==> config.mk <==
export PLATFORM = ihp-sg13g2
export DESIGN_NAME = fft_byte_serializer
export DESIGN_NICKNAME = d
export VERILOG_FILES = /design/src/rtl/fft_byte_serializer.sv
export SDC_FILE = /design/constraint.sdc
export NUM_CORES = 1
export LEC_CHECK = 0
export CAP_MARGIN = 25
export CORE_MARGIN = 24
export CORE_UTILIZATION = 50
export CTS_BUF_LIST = sg13g2_buf_16
export CTS_CLUSTER_SIZE = 4
export DETAILED_ROUTE_END_ITERATION = 8
export DONT_BUFFER_PORTS = 1
export PLACE_DENSITY = 0.68
export REMOVE_ABC_BUFFERS = 1
export SLEW_MARGIN = 20
export SYNTH_ARGS = -nofsm -noshare
export SYNTH_HDL_FRONTEND = slang
export SYNTH_SLANG_ARGS = --single-unit
==> constraint.sdc <==
create_clock -name clk -period 3.16 [get_ports clk]
set_input_delay 0.316 -clock clk [delete_from_list [all_inputs] [get_ports clk]]
set_output_delay 0.316 -clock clk [all_outputs]
set_load 0.005 [all_outputs]
==> src/rtl/fft_byte_serializer.sv <==
// fft_byte_serializer
// Buffers WORD_W-bit result words from the FFT datapath in a small FIFO and
// streams them out one byte per valid/ready handshake, LSB byte first.
// Optional feature: define SER_CHECKSUM_EN to append one XOR checksum byte
// to every word (frame length WORD_W/8 + 1 instead of WORD_W/8).
module fft_byte_serializer #(
    parameter int WORD_W = 32,
    parameter int DEPTH  = 4
) (
    input  logic                     clk,
    input  logic                     rst_n,
    input  logic                     ena,
    input  logic                     in_valid,
    input  logic [WORD_W-1:0]        in_data,
    output logic                     in_ready,
    output logic                     out_valid,
    output logic [7:0]               out_byte,
    input  logic                     out_ready,
    output logic [$clog2(DEPTH):0]   fifo_count,
    output logic                     busy
);

    localparam int NBYTES = WORD_W / 8;
    localparam int AW     = $clog2(DEPTH);
    localparam int CW     = AW + 1;
    localparam int IW     = (NBYTES > 1) ? $clog2(NBYTES) : 1;

`ifdef SER_CHECKSUM_EN
    typedef enum logic [1:0] {IDLE, SEND, CSUM} state_t;
`else
    typedef enum logic [0:0] {IDLE, SEND} state_t;
`endif

    logic [WORD_W-1:0] mem [DEPTH];
    logic [AW-1:0]     wr_ptr;
    logic [AW-1:0]     rd_ptr;
    logic [CW-1:0]     count;
    logic [WORD_W-1:0] head;

    state_t            state;
    logic [WORD_W-1:0] sreg;
    logic [IW-1:0]     idx;
    logic [IW-1:0]     next_idx;

    logic hs;
    logic last_byte;
    logic frame_end;
    logic push;
    logic pop;

`ifdef SER_CHECKSUM_EN
    function automatic logic [7:0] byte_xor(input logic [WORD_W-1:0] w);
        logic [7:0] x;
        x = '0;
        for (int i = 0; i < NBYTES; i++) x ^= w[8*i +: 8];
        return x;
    endfunction
`endif

    // in_ready depends only on the registered count, so a same-edge pop
    // never opens the input while full.
    assign in_ready   = (count != CW'(DEPTH));
    assign fifo_count = count;
    assign busy       = (state != IDLE);
    assign head       = mem[rd_ptr];

    assign hs        = ena & out_valid & out_ready;
    assign last_byte = (idx == IW'(NBYTES - 1));
    assign next_idx  = idx + 1'b1;
`ifdef SER_CHECKSUM_EN
    assign frame_end = hs & (state == CSUM);
`else
    assign frame_end = hs & (state == SEND) & last_byte;
`endif
    // A pop refills sreg either from IDLE or on the final byte of a frame,
    // which gives back-to-back words with no bubble.
    assign pop  = ena & (count != '0) & ((state == IDLE) | frame_end);
    assign push = ena & in_valid & in_ready;

    // FIFO storage: written on push only.
    // NOTE: the data array carries no reset; validity is tracked by count and
    // the pointers, so clearing the storage would only add reset fan-out.
    always_ff @(posedge clk) begin
        if (push) mem[wr_ptr] <= in_data;
    end

    // FIFO pointers and occupancy; pointers wrap naturally at DEPTH.
    // NOTE: all sequential state uses non-blocking assignments so every
    // register samples pre-edge values regardless of block ordering.
    always_ff @(posedge clk or negedge rst_n) begin
        if (!rst_n) begin
            wr_ptr <= '0;
            rd_ptr <= '0;
            count  <= '0;
        end else begin
            if (push) wr_ptr <= wr_ptr + 1'b1;
            if (pop)  rd_ptr <= rd_ptr + 1'b1;
            case ({push, pop})
                2'b10:   count <= count + 1'b1;
                2'b01:   count <= count - 1'b1;
                default: count <= count;
            endcase
        end
    end

    // Serializer FSM with registered out_valid/out_byte; frozen while ena=0.
    always_ff @(posedge clk or negedge rst_n) begin
        if (!rst_n) begin
            state     <= IDLE;
            sreg      <= '0;
            idx       <= '0;
            out_valid <= 1'b0;
            out_byte  <= '0;
        end else if (ena) begin
            if (pop) begin
                sreg      <= head;
                idx       <= '0;
                out_byte  <= head[7:0];
                out_valid <= 1'b1;
                state     <= SEND;
            end else if (frame_end) begin
                state     <= IDLE;
                out_valid <= 1'b0;
                out_byte  <= '0;
            end else if (hs && state == SEND) begin
`ifdef SER_CHECKSUM_EN
                if (last_byte) begin
                    state    <= CSUM;
                    out_byte <= byte_xor(sreg);
                end else
`endif
                begin
                    idx      <= next_idx;
                    out_byte <= 8'(sreg >> {next_idx, 3'b000});
                end
            end
        end
    end

endmodule

Word level (Yosys, flattened, before mapping) --
Memory sizes are Yosys's and may differ from the RTL's. Cells that the tools add are included.
Word-level totals: flip-flop bits (word level) 50, RAM bits 128, input port bits 37, output and inout bits 14, logic and storage cells 50, memories kept 1
Memory list:
- mem | depth 4, bits a word 32, read ports 1, clocked after Yosys merged registers in 0, wr ports 1, line 34 | logic [WORD_W-1:0] mem [DEPTH];
Cells by class: add/sub/neg operators 5, eq/ne operators 5, shift operators 1, muxes and demuxes 11, bitwise logic cells 10, reductions and logical operators 10
Operators by type and width (number):
- $shr 32x5->8 | 1
- $mux 8 | 3
- $and 1x1->1 | 8
- $add 2x1->2 const B | 3
- $mux 2 | 3
- $pmux 3 s2 | 1
- $reduce_and 2->1 | 3
- $reduce_bool 2->1 | 3
- $reduce_bool 3->1 | 2
- $eq 2x2->1 const B | 2
- $mux 1 | 4
- $add 3x1->3 const B | 1
- $ne 3x3->1 const B | 1
- $reduce_and 3->1 | 1
- $sub 3x1->3 const B | 1
- $eq 2x1->1 const B | 1
- $ne 2x1->1 const B | 1
- $logic_and 1x1->1 | 1
- $not 1->1 | 1
- $or 1x1->1 | 1

Depth between registers and ports, before layout --
Gate-level depths: netlist of the first run.
depth in word-level cells 8, gate-level depth with buffers 7, depth with buffers taken out 4

Worst setup path before layout of the first run --
Ideal clock, no wire load.
path kind input to register, start point input in_valid, end point memory mem[0][0], setup time 0.122 ns, arrival time 1.111 ns, required time 3.038 ns, slack 1.927 ns, stages 6, path buffers 2, cell sequence buf_8 > nand2_1 > a21o_1 > nor3_2 > buf_8 > mux2_1
Between the ends: cells in the longest elaborated chain, start to end 4
Ends and longest elaborated chain:
- from (decl) | line 13 | input logic in_valid,
- $and 1x1->1 (2 in a row) | line 78 | assign push = ena & in_valid & in_ready;
- $mux 1 | line 84 | if (push) mem[wr_ptr] <= in_data;
- $mux 1 (not written as such) | line 84
- to (decl) | line 34
Every way passes these cells.

Worst setup path in the final report of the first run --
start point register count[0], in the netlist fifo_count[0], end point memory mem[3][19]
Between the ends: cells in the longest elaborated chain, start to end 4
Ends and longest elaborated chain:
- from (decl) | line 37 | logic [CW-1:0] count;
- from (signal assigned) | line 99 | 2'b10: count <= count + 1'b1;
- from (signal assigned) | line 100 | 2'b01: count <= count - 1'b1;
- from (signal assigned) | line 101 | default: count <= count;
- $ne 3x3->1 | line 62 | assign in_ready = (count != CW'(DEPTH));
- $and 1x1->1 | line 78
- $mux 1 | line 84
- $mux 1 (not written as such) | line 84
Every way passes these cells.

==> metrics, run 1 <==
CTS sink cnt=170; min setup slack post-route=approximately 1.3 ns; CTS Buf Count=49; area share of the largest cell type after synthesis=0.589; number of antenna-violating nets in the routed design=0; sort of element at the start of the critical path=register; Yosys warnings=1; crit path DAT=slightly above 2 ns; starting density of the core=0.518; Seq. cell area=roughly 8300 sq um; number of H-tree levels=5; Die W=between 200 and 250 um; initial drt markers=about 210; Worst Hold Class=primary input to async pin; highest net fanout along the worst path=8; overall die area=approximately 47000 sq um; clock tree from TritonCTS=built; mean post-synth cell area=~28 sq um; Peak VDD IR=approximately 6.6 mV; count of mapped cells out of synthesis=between 500 and 600; worst slack after detailed placement=approximately 1.2 ns; total detailed-routing wirelength=21.7 mm; DRC violation count after routing=0; end of the worst register-to-register path=mem[3][19]$_DFFE_PP_; via count of the first global-routing pass=4857; highest achievable clock rate=525 MHz; most numerous cell types in the synthesized netlist=170 x dfrbpq_1, 163 x mux2_1, 32 x mux4_1; Max Cap Viol=0; reg-to-reg critical path startpoint=fifo_count[0]$_DFFE_PN0P_; clock latency on the worst-skew pair=around 0.29 ns; number of antenna violations at the first check in global routing=0; critical path data required time=around 3.3 ns; netlist area before placement=14200 sq um; count leader, synth=dfrbpq_1; Metal4 wire len=176 um; top-level I/O count=between 50 and 60; final clock skew=0.00363 ns; detailed-routed wire length on Metal3=about 10 mm; power density cells=around 570 nW/um^2; static leakage power=about 0.80 uW; sequential element share of the synthesized area=0.589; library cells used by synthesis=31; failing checks=max-fanout violations; Final #Nets=slightly above 700; CTS resizes=0; largest cells by area after synthesis=dfrbpq_1 59%, mux2_1 21%, mux4_1 8.6%; Area Growth Syn to Fin=20.0%; unrepaired setup endpoints after global routing=no; xor and xnor fraction of the mapped netlist area=0.00308; portion of the clock cycle consumed by the worst path in the final layout=0.603; setup_tns=0 ns; Worst R2R Setup Slack=approximately 1.3 ns; placement row count=43; max-slew violation count=0; pins over their fanout limit=1; count of port buffers added during placement=0; gr ovfl total=0; simple logic cell fraction of the synthesized area=0.0426; proportion of synthesized area in mux cells=0.295; non-filler cells in the finished layout=just under 700; share of layout cells above drive strength 1=0.0747; Primary FF master, synth=dfrbpq_1; die span in y=roughly 220 um; global-route total usage across every layer=0.0643; clock transition time at the flip-flop clock pins of the worst setup and hold paths=roughly 0.020 ns; worst rel slew slack=0.837; Final Hold Fails=0; combinational family with the most area after synthesis=multiplexers; vias per cell=6.19; type of destination of the critical path=register; start point of the critical path=fifo_count[0]$_DFFE_PN0P_; global-route wire length before repair=34.9 mm; compound-cell area share of the yosys netlist=0.0177; total design power=between 9000 and 10000 uW; Setup Fix Bufs, Post-CTS=0; routed via count=between 4000 and 5000; well-tap cell count=0; number of fill cells in the layout=1225; logic depth of the worst register-to-register path=6; Routed WL per cell=31.2 um; area occupied by multi-input gates=roughly 5100 sq um; core area=between 20000 and 30000 sq um; GPL Wtd Cong=a little under 0.5; clock period minus final worst setup slack=about 1.9 ns; capturing instance or port of the critical path=mem[3][19]$_DFFE_PP_; final setup vio count=0; Setup Crit Path Kind=register to register; total of hold buffers inserted after clock tree synthesis=0; ANT cells=0; cell count after placement=roughly 640; clock root buffer master=buf_16; post-synth top area cell=dfrbpq_1; Worst Tran Pin Value=0.409 ns; maximum number of pins on one net before global-route repair=43; post-detail-place hpwl=15.7 mm; detailed-routing wirelength on Metal2=~12 mm; register bit count reported by yosys=170; status=finished with violations; number of buffers on the longest clock path=3; detailed-router iteration count before antenna repair=4
## registers in the layout (all words and copies together), names as in the netlist
name / cells
fifo_count: 3
sreg: 24
idx: 2
rd_ptr: 2
out_byte: 8
wr_ptr: 2
busy: 1
mem: 128
## cell usage in the layout (no fill, tap or decap), types with 6 or more instances in the layout
cell type,count
o21ai_1,6
buf_1,37
and2_1,9
nor3_1,9
nand2_1,8
dfrbpq_1,170
tiehi,128
or3_1,8
mux2_1,163
inv_1,25
nor2_1,14
buf_16,49
a22oi_1,8
mux4_1,32
## kinds of logic after synthesis
kind of cell / Yosys count
XOR/XNOR: 3
multiplexers: 195
AND/OR/NAND/NOR: 64
other: 1
AO/OA/AOI/OAI: 23
buffers and inverters: 54
flip-flops: 170
## through the flow
| stage | util | cell area [sq um] | hold slack [ns] |
|---|---|---|---|
| detailed placement | 0.538 | 14700 | 0.310 |
| global placement | 0.538 | 14700 | 0.308 |
| finish | 0.622 | 17000 | 0.130 |
| floorplan | - | 14400 | 0.299 |
| CTS | 0.622 | 17000 | 0.123 |
| global route | 0.622 | 17000 | 0.112 |
## per-layer routing
metal / share of wire / vias to the layer above / global-route usage
Metal1: - / 2261 / -
Metal5: 0 / - / 0
Metal2: 0.53 / 2012 / 0.153
Metal3: 0.46 / 34 / 0.108
Metal4: 0.0081 / 0 / 0
## worst min-delay path by stage
stage               depth (start not counted)                 start                        end  slack, ns
global route                                0                 rst_n  fifo_count[0]$_DFFE_PN0P_       0.11
floorplan                                   1   mem[1][0]$_DFFE_PP_        mem[1][0]$_DFFE_PP_       0.30
global placement                            1   sreg[8]$_DFFE_PN0P_        sreg[8]$_DFFE_PN0P_       0.31
detailed placement                          1  sreg[14]$_DFFE_PN0P_       sreg[14]$_DFFE_PN0P_       0.31
CTS                                         0                 rst_n  fifo_count[0]$_DFFE_PN0P_       0.12
finish                                      0                 rst_n  fifo_count[0]$_DFFE_PN0P_       0.13
## layout make-up
class,instances,share of cell area
multi-input combinational,285,0.299
inverter,15,0.00481
clock buffer,49,0.131
clock inverter,10,0.00321
tie,128,0.0547
timing repair buffer,39,0.0169
sequential,170,0.491
## worst max-delay path, cell delays in order (launching register included)
cell and delay, ns:
dfrbpq_1 0.28, nor2_1 0.16, a21oi_1 0.21, nand3_1 0.41, buf_1 0.29, buf_1 0.25
mux2_1 0.18
## power breakdown
part / internal (uW) / switching (uW) / total (uW)
combinational: 1210 / 648 / 1860
clock: 2250 / 821 / 3080
sequential: 4360 / 397 / 4750
(Power assumes the default switching activity.)
==> inputs of run 2 (changes only) <==
- PLACE_DENSITY: 0.68 -> 0.71
- clock period: 3.16 -> 1.75 ns (I/O delays scaled with it)
==> metrics, run 2 (same netlist as run 1, synthesis figures left out) <==
status=finished with violations (unchanged); failing checks=max-fanout violations (unchanged); overall die area=46800 sq um (unchanged); cell count after placement=642 (was 637); clock transition time at the flip-flop clock pins of the worst setup and hold paths=0.02 ns (about the same); share of layout cells above drive strength 1=0.101 (was 0.0747); clock period minus final worst setup slack=1.51 ns (was 1.90 ns); Worst Tran Pin Value=0.452 ns (was 0.409 ns); largest registers=mem x128, sreg x24, out_byte x8 (unchanged); setup_tns=0 ns (unchanged); post-detail-place hpwl=16.3 mm (was 15.7 mm); layer with the highest usage after global routing=Metal2 (unchanged); number of fill cells in the layout=1153 (was 1225); final clock skew=0.0142 ns (was 0.00363 ns); detailed-router iteration count before antenna repair=4 (unchanged); count of port buffers added during placement=0 (unchanged); Die W=216 um (unchanged); Final Hold Fails=0 (unchanged); Area Growth Syn to Fin=25.7% (was 20.0%); Routed WL per cell=31.6 um (was 31.2 um); GR Metal4 Demand/Resource=0 (unchanged); maximum number of pins on one net before global-route repair=43 (unchanged); global-route total usage across every layer=0.0646 (was 0.0643); highest-count cells in the layout ignoring fill and taps=170 x dfrbpq_1, 163 x mux2_1, 128 x tiehi, 49 x buf_16, 34 x dlygate4sd3_1 (was 170 x dfrbpq_1, 163 x mux2_1, 128 x tiehi, 49 x buf_16, 37 x buf_1); CTS resizes=0 (unchanged); core area=27300 sq um (unchanged); crit path DAT=1.68 ns (was 2.07 ns); portion of the clock cycle consumed by the worst path in the final layout=0.864 (was 0.603); number of antenna violations at the first check in global routing=0 (unchanged); highest net fanout along the worst path=8 (unchanged); Setup Crit Path Kind=register to register (unchanged); Largest Register=mem (unchanged); leading cell type in the layout, fill and taps excluded=dfrbpq_1 (unchanged); routed via count=4424 (was 4307); max-slew violation count=0 (unchanged); total detailed-routing wirelength=23.2 mm (was 21.7 mm); number of H-tree levels=5 (unchanged); critical path data required time=1.91 ns (was 3.33 ns); highest achievable clock rate=662 MHz (was 525 MHz); clock root buffer master=buf_16 (unchanged); CTS sink cnt=170 (unchanged); die span in y=216 um (unchanged); clock latency on the worst-skew pair=0.29 ns (about the same); total design power=17700 uW (was 9690 uW); gr ovfl total=0 (unchanged); power density cells=998 nW/um^2 (was 571 nW/um^2); vias per cell=6.02 (was 6.19); well-tap cell count=0 (unchanged); via count of the first global-routing pass=4807 (was 4857); initial drt markers=169 (was 212); number of antenna-violating nets in the routed design=0 (unchanged); worst rel slew slack=0.820 (was 0.837); fin area=17800 sq um (was 17000 sq um); top-level I/O count=51 (unchanged); clock tree from TritonCTS=built (unchanged); starting density of the core=0.518 (unchanged); Peak VDD IR=8.55 mV (was 6.62 mV); global-route wire length before repair=34.8 mm (was 34.9 mm); unrepaired setup endpoints after global routing=no (unchanged); DRC violation count after routing=0 (unchanged); type of destination of the critical path=register (unchanged); non-filler cells in the finished layout=735 (was 696); cell area reported after detailed placement=15000 sq um (was 14700 sq um); static leakage power=0.766 uW (was 0.796 uW); number of flip-flops in the largest register=128 (unchanged); Max Cap Viol=0 (unchanged); pins over their fanout limit=4 (was 1); CTS Buf Count=49 (unchanged); Final #Nets=764 (was 725); ANT cells=0 (unchanged); final setup vio count=0 (unchanged); placement row count=43 (unchanged); Setup Fix Bufs, Post-CTS=0 (unchanged); GPL Wtd Cong=0.477 (was 0.491); Metal2 track demand over resource=0.156 (was 0.153); Metal3 track demand over resource in global routing=0.107 (was 0.108); Worst Hold Class=primary input to register (was primary input to async pin); total of hold buffers inserted after clock tree synthesis=11 (was 0); number of buffers on the longest clock path=3 (unchanged); sort of element at the start of the critical path=register (unchanged)
## run 2: layer usage
layer   routed length [um]  vias up
Metal5                   0        -
Metal4                 186        0
Metal3               10600       42
Metal2               12400     2038
Metal1                   -     2344
## run 2: path summary, 6_finish.rpt
kind / cells after the start / endpoint / startpoint / slack (ns)
setup / recovery: 6 / mem[2][8]$_DFFE_PP_ / fifo_count[1]$_DFFE_PN0P_ / 0.24
hold / removal: 1 / mem[3][18]$_DFFE_PP_ / in_data[18] / 0.02
hold reg to reg: 1 / mem[2][31]$_DFFE_PP_ / mem[2][31]$_DFFE_PP_ / 0.31
setup reg to reg: 6 / mem[2][8]$_DFFE_PP_ / fifo_count[1]$_DFFE_PN0P_ / 0.24
min in group asynchronous: 1 / sreg[13]$_DFFE_PN0P_ / rst_n / 0.45
max in group asynchronous: 1 / rd_ptr[0]$_DFFE_PN0P_ / rst_n / 0.95
## run 2: critical path: stages, from the launching register on
cell and delay [ns]:
dfrbpq_1 0.23, nor2_1 0.07, a21oi_1 0.21, nand3_1 0.44
buf_8 0.20, buf_8 0.10, mux2_1 0.13
## run 2: final cells by class
cell class              instances  area (sq um)  share of cell area
flip-flops and latches        170          8330               0.468
multi-input cells             285          5070               0.285
clock buffers                  49          2220               0.125
repair buffers                 78          1100              0.0617
tie cells                     128           929              0.0522
inverters                      15          81.6             0.00459
clock inverters                10          54.4             0.00306
## run 2: where the power goes
part           switching, uW  internal [uW]  total (uW)
combinational           1220           2340        3570
clock                   1500           4070        5570
sequential               744           7870        8610
total                   3470          14300       17700
## run 2: per-stage QoR
stage	utilization	hold WS (ns)	worst slack, ns
finish	0.651	0.0226	0.238
global route	0.651	0.00298	0.0609
CTS	0.638	0.000151	0.197
detailed placement	0.548	0.308	0.237
global placement	0.548	0.308	0.286
floorplan	-	0.272	-1.05
